`src/rtl/mux_readout.sv`:
```
// N-way MCU read mux: IDLE->WAIT->HOLD handshake with registered data/ack/err/busy; ack 2 cycles after rd_req when data valid.
// Optional WAIT timeout enabled by defining MUX_READOUT_TIMEOUT_EN (otherwise TIMEOUT is only range-checked).
module mux_readout #(
  parameter int N       = 4,
  parameter int WIDTH   = 16,
  parameter int TIMEOUT = 255
) (
  input  logic                 clk,
  input  logic                 reset,
  input  logic [$clog2(N)-1:0] cs_addr,
  input  logic                 rd_req,
  input  logic [N*WIDTH-1:0]   module_outputs,
  input  logic [N-1:0]         module_valid,
  output logic [WIDTH-1:0]     output_to_mc,
  output logic                 rd_ack,
  output logic                 rd_err,
  output logic                 busy
);

  localparam int AW = $clog2(N);

  if (N < 2) begin : g_chk_n
    $error("mux_readout: N must be >= 2");
  end
  if (TIMEOUT < 1 || TIMEOUT > 65535) begin : g_chk_timeout
    $error("mux_readout: TIMEOUT must be within 1..65535");
  end

  typedef enum logic [1:0] {
    S_IDLE = 2'd0,
    S_WAIT = 2'd1,
    S_HOLD = 2'd2
  } state_t;

  state_t           r_state;
  state_t           w_state_nxt;
  logic [AW-1:0]    r_addr;
  logic [AW-1:0]    w_addr_nxt;
  logic [WIDTH-1:0] r_data;
  logic [WIDTH-1:0] w_data_nxt;
  logic             r_ack;
  logic             w_ack_nxt;
  logic             r_err;
  logic             w_err_nxt;
  logic             r_busy;
  // Set once rd_req has been seen low; a new transaction only starts while armed.
  logic             r_armed;
  logic             w_start;
  logic             w_addr_bad;
  logic [WIDTH-1:0] w_slice;
  logic             w_slice_vld;

`ifdef MUX_READOUT_TIMEOUT_EN
  logic [15:0]      r_cnt;
  logic             w_timeout;
  assign w_timeout = (r_cnt == 16'(TIMEOUT - 1));
`endif

  assign w_addr_bad  = (32'(cs_addr) >= 32'(N));
  assign w_slice     = module_outputs[32'(r_addr) * WIDTH +: WIDTH];
  assign w_slice_vld = module_valid[r_addr];
  assign w_start     = (r_state == S_IDLE) && rd_req && r_armed;

  always_comb begin
    w_state_nxt = r_state;
    w_addr_nxt  = r_addr;
    w_data_nxt  = r_data;
    w_ack_nxt   = r_ack;
    w_err_nxt   = r_err;
    case (r_state)
      S_IDLE: begin
        w_ack_nxt = 1'b0;
        w_err_nxt = 1'b0;
        if (w_start) begin
          w_addr_nxt = cs_addr;
          if (w_addr_bad) begin
            w_state_nxt = S_HOLD;
            w_err_nxt   = 1'b1;
            w_data_nxt  = '0;
          end else begin
            w_state_nxt = S_WAIT;
          end
        end
      end
      S_WAIT: begin
        if (!rd_req) begin
          w_state_nxt = S_IDLE;
        end else if (w_slice_vld) begin
          w_state_nxt = S_HOLD;
          w_ack_nxt   = 1'b1;
          w_data_nxt  = w_slice;
        end
`ifdef MUX_READOUT_TIMEOUT_EN
        else if (w_timeout) begin
          w_state_nxt = S_HOLD;
          w_err_nxt   = 1'b1;
          w_data_nxt  = '0;
        end
`endif
      end
      S_HOLD: begin
        if (!rd_req) begin
          w_state_nxt = S_IDLE;
          w_ack_nxt   = 1'b0;
          w_err_nxt   = 1'b0;
        end
      end
      default: begin
        w_state_nxt = S_IDLE;
        w_ack_nxt   = 1'b0;
        w_err_nxt   = 1'b0;
      end
    endcase
  end

  always_ff @(posedge clk or negedge reset) begin
    if (!reset) begin
      r_state <= S_IDLE;
      r_addr  <= '0;
      r_data  <= '0;
      r_ack   <= 1'b0;
      r_err   <= 1'b0;
      r_busy  <= 1'b0;
      r_armed <= 1'b0;
    end else begin
      r_state <= w_state_nxt;
      r_addr  <= w_addr_nxt;
      r_data  <= w_data_nxt;
      r_ack   <= w_ack_nxt;
      r_err   <= w_err_nxt;
      r_busy  <= (w_state_nxt == S_WAIT);
      if (!rd_req) begin
        r_armed <= 1'b1;
      end else if (w_start) begin
        r_armed <= 1'b0;
      end
    end
  end

`ifdef MUX_READOUT_TIMEOUT_EN
  // Counter idles at zero outside WAIT, so every WAIT entry starts from 0.
  always_ff @(posedge clk or negedge reset) begin
    if (!reset) begin
      r_cnt <= '0;
    end else if (r_state != S_WAIT) begin
      r_cnt <= '0;
    end else begin
      r_cnt <= r_cnt + 16'd1;
    end
  end
`endif

  assign output_to_mc = r_data;
  assign rd_ack       = r_ack;
  assign rd_err       = r_err;
  assign busy         = r_busy;

endmodule

```
`config.mk`:
```
export PLATFORM = ihp-sg13g2
export DESIGN_NAME = mux_readout
export DESIGN_NICKNAME = d
export VERILOG_FILES = /design/src/rtl/mux_readout.sv
export SDC_FILE = /design/constraint.sdc
export NUM_CORES = 1
export LEC_CHECK = 0
export BUFFER_PORTS_ARGS = -buffer_cell sg13g2_buf_4
export CAP_MARGIN = 5
export CORE_MARGIN = 20
export CORE_UTILIZATION = 47
export DETAILED_ROUTE_END_ITERATION = 6
export PLACE_DENSITY = 0.85
export SETUP_SLACK_MARGIN = 0.02
export SLEW_MARGIN = 20
export SYNTH_ARGS = -nofsm -noshare
export SYNTH_HDL_FRONTEND = slang
export SYNTH_SLANG_ARGS = --single-unit
```
`constraint.sdc`:
```
create_clock -name clk -period 2.44 [get_ports clk]
set_clock_uncertainty 0.2 [all_clocks]
set_input_delay 0.488 -clock clk [delete_from_list [all_inputs] [get_ports clk]]
set_output_delay 0.488 -clock clk [all_outputs]
set_load 0.01 [all_outputs]
```
# After elaboration in Yosys (flattened, before gate mapping)
# Index checks and enable logic that the tools add are counted.
[op_classes] n_addsub=0 order_cmp=1 shift=1 n_reduce_logical=7 div_mod_pow=0 n_bitwise=1 eq_ne=7 mux=14 mul=0
[op_table] op="variable part select 64 x 7 -> 16 bit" count=1
[op_table] op="two-way mux 2 bit" count=4
[op_table] op="two-way mux 1 bit" count=6
[op_table] op="inequality test 2 bit, second input constant" count=3
[op_table] op="case mux 2 bit (3 select lines)" count=1
[op_table] op="AND reduction 3 bit" count=2
[op_table] op="== test 2 x 1 -> 1 bit, second input constant" count=2
[op_table] op="case mux 1 bit (2 select lines)" count=2
[op_table] op="AND reduction 2 bit" count=2
[op_table] op="less-than comparator 2 x 3 -> 1 bit, second input constant" count=1
[op_table] op="binary-select mux 1 bit (select 2 bit)" count=1
[op_table] op="== test 2 bit, second input constant" count=1
[op_table] op="logical AND 1 bit" count=2
[op_table] op="zero test 2 bit" count=1
[op_table] op="inequality test 2 x 1 -> 1 bit, second input constant" count=1
[op_table] op="NOT 1 bit" count=1
[word_totals] out_inout_bits=19 mem_bits_ro=0 ram_bits=0 ff_bits=24 memories=0 latchBits=0 wordCells=38 input_bits=73

# Longest topological paths before layout
# Gate-level depths: netlist of the first run.
[logic_depth] ltp_word=6 depth_mapped=6 ltp_nobuf=3

# Least setup slack after synthesis of the first run
# No wires, ideal clock.
[synth_path] path_type="input to register" from="input module_valid[3]" to="register r_data[0] (netlist: output_to_mc[0])" setup_slack_ps=1029 setup_time_ps=122 path_buffers=2 t_required_ps=2118 path_stages=5 arrival_ps=1089 path_cell_list="mux4_1 > nand3_1 > buf_4 > buf_8 > mux2_1"
[synth_via] elab_chain_len=3
[synth_rtl] element="start, declared" line_no="13" rtl="input logic [N-1:0] module_valid,"
[synth_rtl] element="binary-select mux 1 bit (select 2 bit)" line_no="61" rtl="assign w_slice_vld = module_valid[r_addr];"
[synth_rtl] element="two-way mux 1 bit (implied by the code)" line_no="61"
[synth_rtl] element="AND reduction 3 bit (no source line)"
[synth_rtl] element="end signal, assigned" line_no="128" rtl="r_data <= w_data_nxt;"
[synth_rtl] element="end, declared" line_no="39" rtl="logic [WIDTH-1:0] r_data;"
# Every way passes these cells. The select of a mux whose other input is x is not followed.
# A chain may end at the register's enable or synchronous reset.

# Worst setup path after layout of the first run
[layout_path] from="register r_addr[0]" to="register r_data[14] (netlist: output_to_mc[14])"
[layout_via] elab_chain_len=3
[layout_rtl] element="start, declared" line_no="37" rtl="logic [AW-1:0] r_addr;"
[layout_rtl] element="start signal, assigned" line_no="127" rtl="r_addr <= w_addr_nxt;"
[layout_rtl] element="parallel branches: the longest is 3 deep, another holds variable part select 64 x 7 -> 16 bit"
# Several ways; the timed one is not identified. The select of a mux whose other input is x is not followed.

==> results.md, run 1 <==
Run status:
- The run finished with clean final reports.

Clock network:
- Post-CTS timing repair inserted 0 buffers for setup.
- The tree is rooted in a sg13g2_buf_4.
- The clock insertion delay at the later pin of the skew report is 0.19 ns.
- The clock passes through at most 2 buffers.
- Buffers inserted to repair hold after CTS numbered 0.
- Buffers inserted during clock tree synthesis total 5.
- After clock tree synthesis, the repair step resized 0 gates.
- The total number of clock tree sinks is 22.
- TritonCTS built the clock tree.
- The clock-pin slew on the worst setup and hold paths is 0.04 ns.
- The deepest level of the CTS H-tree is 2.

Route:
- The number of DRC violations after detailed routing is 0.
- The count of antenna-violating nets left after detailed routing is 0.
- After detailed routing, the average wire length per cell comes to 35.6 µm.
- The count of TritonRoute iterations in the first routing pass is 4.
- The detailed router finished its first iteration with 75 violations.
- Dividing the detail-routed via count by the number of cells gives 5.64.
- Across all layers, the routed design uses 1,010 vias.
- The final layout contains routed wiring with a total length of 6.38 mm.

Worst setup path:
- Along the worst path, the maximum fanout reaches 8.
- Data arrives at the worst endpoint at 1.39 ns.
- At the worst endpoint, the required time is 2.31 ns.
- The worst setup path is captured at a flip-flop.
- STA classifies the critical path startpoint as a flip-flop.
- The critical path in this run is classified as flip-flop to flip-flop.

Cells and area:
- Compared with the post-synthesis result, the final layout area differs by 58.1%.
- In the layout the commonest cells are sg13g2_buf_4 (95), sg13g2_dfrbpq_1 (22), sg13g2_mux2_1 (18).
- Leaving out fill and tap cells, the most frequent cell in the layout is sg13g2_buf_4.
- The count of fill cells added during filler insertion is 146.
- Cells with a size suffix above 1 make up 53.1% of the layout.
- After the last flow step, the layout net total stands at 252.
- 0 antenna diodes ended up in the layout.

Floorplanning:
- The area of the die is 12,100 µm².
- The boundary pin count is 92.
- In this run the vertical extent of the chip is 110 µm.
- The row count is 17.
- In this run the horizontal extent of the chip is 110 µm.
- The total area inside the core boundary comes to 4470 µm².
- The initial core utilization is 51.5%.
- The tap cell count is 0.

Pwr:
- The cell area power density is 475 nW/µm².
- The largest vdd supply drop is 3430 µV.
- The cell leakage power is 94.3 nW.

Global routing:
- The via count of the first global-routing pass is 1,139.
- The first global-routing pass estimated 9.32 mm of wire.
- The initial antenna violation count is 0.
- Summed over all layers, the global routing overflow is 0.
- The aggregate global-route resource usage is 7.47%.
- Entering global routing, the biggest net connects 9 pins.

Synthesis:
- The Yosys warning count is 1.
- The sequential share of the synthesized area is 46.8%.
- The cell area after synthesis is 2300 µm².
- Counting distinct cell types in the post-synthesis netlist gives 15.
- The average size of a mapped cell is 28.8 µm².
- The synthesized instance count is 80.
- The post-synth net total is 153.
- The flop and latch count out of synthesis is 22.

Place:
- The placed wire-length estimate is 5.74 mm.
- The number of port buffers is 90.
- The final estimated routing congestion in global placement is 0.597.

Timing:
- The final setup violation count is 0.
- The final cycle utilization of the critical path is 62.1%.
- The max-fanout violation count is 0.
- Adding up every negative setup slack in the final design gives 0 ns.
- Setup repair after global routing left no endpoint under its margin.
- For this run, the top clock speed supported by timing is 660 MHz.
- The worst slew margin relative to its limit is 86.8%.
- Final hold analysis gives a worst-case slack of 0.120 ns.
- The measured slew at the worst slew-check pin is 0.331 ns.
- The number of max-slew violations in the final report is 0.
- The number of failing hold endpoints at the final stage is 0.
- After layout, the minimum clock period comes to 1.52 ns.

Min path:
- The path type of the worst min-delay path is flip-flop to flip-flop.

Job:
- The count of max-cap constraint violations is 0.
==> per-layer routing <==
layer / global-route usage, % / wire (µm) / vias to the layer above
Metal1: - / - / 542
Metal2: 21.9 / 4030 / 454
Metal3: 9.63 / 2280 / 14
Metal4: 0 / 61 / 0
Metal5: 0 / 0 / -
==> cell usage after synthesis (all sizes together) <==
cell,number,area (µm²)
a21oi,1,9.07
nand3,3,27.2
and2,1,9.07
mux2,18,327
o21ai,2,18.1
mux4,17,648
nor2b,4,36.3
dfrbpq,22,1080
buf,7,116
tielo,1,7.26
nand2,4,29.0
==> power by group <==
group / internal [mW] / total (mW) / switching, mW
clock: 0.0778 / 0.152 / 0.0737
sequential: 0.714 / 0.802 / 0.0883
combinational: 0.547 / 0.778 / 0.231
total: 1.34 / 1.73 / 0.393
==> kinds of logic after synthesis <==
| kind of cell | share of synthesized area (%) |
|---|---|
| mux | 42.3 |
| flops | 46.8 |
| simple gates | 4.41 |
| buf+inv | 5.04 |
| compound gates | 1.18 |
| other cells | 0.315 |
==> metrics by stage <==
step	instance area, µm²	instances	power (mW)	setup slack, ns	util (%)
finish	3640	179	1.73	0.925	81.5
CTS	3640	179	1.74	0.928	81.5
global route	3640	179	1.81	0.862	81.5
floorplan	2300	80	1.32	1.03	-
global placement	3560	172	1.58	0.820	79.6
detailed placement	3560	172	1.60	0.793	79.6
==> final timing paths <==
kind	endpoint	start	cells after the start	slack, ns
min in group asynchronous	output_to_mc[15]	reset	1	0.29
max	output_to_mc[14]	r_addr[0]	4	0.92
max in group asynchronous	output_to_mc[1]	reset	3	1.23
min reg2reg	output_to_mc[8]	output_to_mc[8]	1	0.12
max reg2reg	output_to_mc[14]	r_addr[0]	4	0.92
min	output_to_mc[8]	output_to_mc[8]	1	0.12
==> critical path: stages (launching register included) <==
cell             delay (ns)
sg13g2_dfrbpq_1        0.33
sg13g2_mux4_1          0.31
sg13g2_nand3_1         0.11
sg13g2_buf_1           0.24
sg13g2_mux2_1          0.21
==> registers in the layout (all words and copies together), names as in the netlist <==
signal	count
r_state	1
rd_ack	1
output_to_mc	16
r_addr	2
r_armed	1
busy	1
==> area by class of cell <==
class / count / area, µm² / area share, %
Multi-Input combinational cell: 50 / 1100 / 30.3
Tie cell: 1 / 7.26 / 0.199
Clock inverter: 2 / 10.9 / 0.299
Timing Repair Buffer: 99 / 1370 / 37.6
Clock buffer: 5 / 72.6 / 1.99
Sequential cell: 22 / 1080 / 29.6
Power figures use the tool's default switching activity.
==> inputs of run 2 (changes only) <==
CORE_UTILIZATION = 44   (was 47)
PLACE_DENSITY = 0.8   (was 0.85)
clock period = 1.4 ns   (was 2.44 ns; I/O delays follow)
==> run 2 against run 1 <==
Net effect: setup slack lost 0.78 ns; critical path type unchanged; combinational power grew 79%; final area grew 0.65%; first-iteration DRC count shrank 40%; clock power grew 84%; utilization shrank 6.6 points; largest cell class unchanged; routed wire length shrank 2.3%; highest routed layer unchanged.
==> results.md, run 2 (same netlist as run 1, synthesis figures left out) <==
Floorplanning:
- The die extent in x was 112 µm (+2.1%).
- The tap cell count is 0 (unchanged).
- The initial core utilization is 47.0% (-4.5 points).
- The core area is 4900 µm² (+9.5%).
- The area of the die is 12,600 µm² (+4.3%).
- The row count is 18 (+1).
- The height of the chip came to 112 µm (+2.1%).
- The boundary pin count was 92 (unchanged).

Clock network:
- The total number of clock tree sinks is 22 (unchanged).
- The deepest level of the CTS H-tree is 2 (unchanged).
- The clock insertion delay at the later pin of the skew report is 0.19 ns (about the same).
- The clock-pin slew on the worst setup and hold paths is 0.05 ns (about the same).
- The deepest clock path buffer count is 2 (unchanged).
- The count of hold buffers inserted by post-cts repair is 0 (unchanged).
- The clock buffer count from CTS is 5 (unchanged).
- The master cell of the clock root buffer is sg13g2_buf_4.
- The CTS tree is built.

Place:
- The cell area after placement was 3580 µm² (+0.61%).
- The final estimated routing congestion in global placement is 0.602 (+0.85%).
- The placed wire-length estimate is 5.47 mm (-4.8%).
- The number of cells after detailed placement is 174 (+1.2%).
- The number of port buffers is 90 (unchanged).

Timing:
- The max-fanout violation count is 0 (unchanged).
- The number of max-slew violations in the final report was 0 (unchanged).
- Setup repair after global routing left no endpoint under its margin.
- The measured slew at the worst slew-check pin is 0.237 ns (-0.0936 ns).
- The time the worst path needs with I/O delays and setup is 1.25 ns (-0.263 ns).
- The final setup violation count is 0 (unchanged).
- The maximum clock frequency came to 799 MHz (+21%).
- The worst slew margin relative to its limit is 90.5% (+3.7 points).
- The final cycle utilization of the critical path came to 89.5% (+27 points).
- The number of failing hold endpoints at the final stage is 0 (unchanged).
- The setup total negative slack is 0 ns (unchanged).

Cells and area:
- The number of antenna repair diodes was 0 (unchanged).
- The top cell types in the final layout, fill and taps aside, are sg13g2_buf_4 (95), sg13g2_dfrbpq_1 (21), sg13g2_mux2_1 (18).
- The cell area after layout came to 3670 µm² (+0.65%).
- The fraction of final layout cells sized beyond drive strength 1 came to 55.2% (+2.2 points).
- The filler-free cell count of the finished design is 181 (+1.1%).
- The count of fill cells added during filler insertion came to 203 (+39%).
- The signed area change from the synthesized netlist to the final layout is 59.1%.
- The flip-flop count of the largest register after layout is 16 (unchanged).
- The most common library cell in the layout ignoring fill and taps is sg13g2_buf_4.
- The final layout net count is 254 (+0.79%).

Pwr:
- The cell leakage power came to 115 nW (+22%).
- The total power of the final layout came to 3.05 mW (+76%).
- The cell area power density came to 831 nW/µm² (+75%).
- The largest vdd supply drop is 5290 µV (+54%).

Global routing:
- The aggregate global-route resource usage was 6.90% (-0.57 points).
- The total congestion overflow after global routing came to 0 (unchanged).
- The largest net degree at the start of global routing came to 9 (unchanged).
- The global-route wire length before repair is 8.97 mm (-3.8%).
- The initial antenna violation count is 0 (unchanged).
- The via count of the first global-routing pass is 1,162 (+2.0%).

Min path:
- The path type of the worst min-delay path is input pin to flip-flop.

Worst setup path:
- The maximum fanout along the worst path is 7 (-1).
- The type of the worst setup path is flip-flop to flip-flop.
- The worst setup path is captured at a flip-flop.
- The signal arrival time at the worst endpoint is 1.13 ns (-0.26 ns).
- The kind of start point of the critical path is a flip-flop.
- The critical path data required time was 1.27 ns (-1.04 ns).

Route:
- The count of TritonRoute iterations in the first routing pass was 4 (unchanged).
- The number of DRC markers after the initial detailed-route iteration is 45 (-40%).
- The number of DRC violations after detailed routing is 0 (unchanged).
- The mean routed wirelength per cell came to 34.4 µm (-3.3%).
- The average via count per standard cell came to 5.62 (-0.42%).
- The count of antenna-violating nets left after detailed routing is 0 (unchanged).
- The number of vias in the routed layout is 1,017 (+0.69%).
- The sum of routed wire length over all layers was 6.23 mm (-2.3%).

Run status:
- The flow ran to the end, and the final reports show no timing, DRC or antenna violations.

Job:
- The count of max-cap constraint violations is 0 (unchanged).
[run 2: cell types whose count changed in the layout (fill, tap and decap cells not counted), sizes merged]
cell	delta
buf	+2
[run 2: final timing paths]
path | start | to | slack (ns) | depth (start not counted)
setup / recovery | r_addr[0] | output_to_mc[12] | 0.15 | 4
hold / removal | rd_req | r_armed | 0.03 | 2
setup reg to reg | r_addr[0] | output_to_mc[12] | 0.15 | 4
hold reg to reg | r_armed | r_armed | 0.12 | 2
max in group asynchronous | reset | output_to_mc[13] | 0.63 | 2
min in group asynchronous | reset | busy | 0.10 | 1
[run 2: layout make-up]
class	instances	area, µm²	area share (%)
Clock buffer	5	72.6	1.98
Clock inverter	2	10.9	0.297
Multi-Input combinational cell	50	1100	30.1
Sequential cell	22	1080	29.4
Tie cell	1	7.26	0.198
Timing Repair Buffer	101	1390	38.0
[run 2: stage by stage]
step | utilization, % | setup WS [ns] | hold slack (ns)
after floorplan | - | 0.141 | 0.0812
after global placement | 73.1 | 0.122 | 0.101
after detailed placement | 73.1 | 0.0619 | 0.102
after CTS | 74.8 | 0.0878 | 0.0293
after global routing | 74.9 | 0.0733 | 0.0214
final | 74.9 | 0.148 | 0.0331
[run 2: timing repair]
| item | CTS | global route |
|---|---|---|
| endpoints found under the setup margin | 0 | 1 |
| setup buffers | 0 | 0 |
| resized for setup | 0 | 1 |
[run 2: critical path, stage by stage, from the launching register on]
cell	delay, ns
sg13g2_dfrbpq_2	0.23
sg13g2_mux4_1	0.27
sg13g2_nand3_1	0.09
sg13g2_buf_2	0.16
sg13g2_mux2_1	0.19
[run 2: metal layers]
metal   wire (µm)  GRT usage (%)
Metal3       3200           12.0
Metal4         24         0.0778
Metal2       3010           16.0
Metal5          0              0
[run 2: where the power goes]
part	switching (mW)	internal [mW]	total, mW
logic	0.430	0.961	1.39
registers	0.129	1.25	1.38
clock network	0.143	0.136	0.279
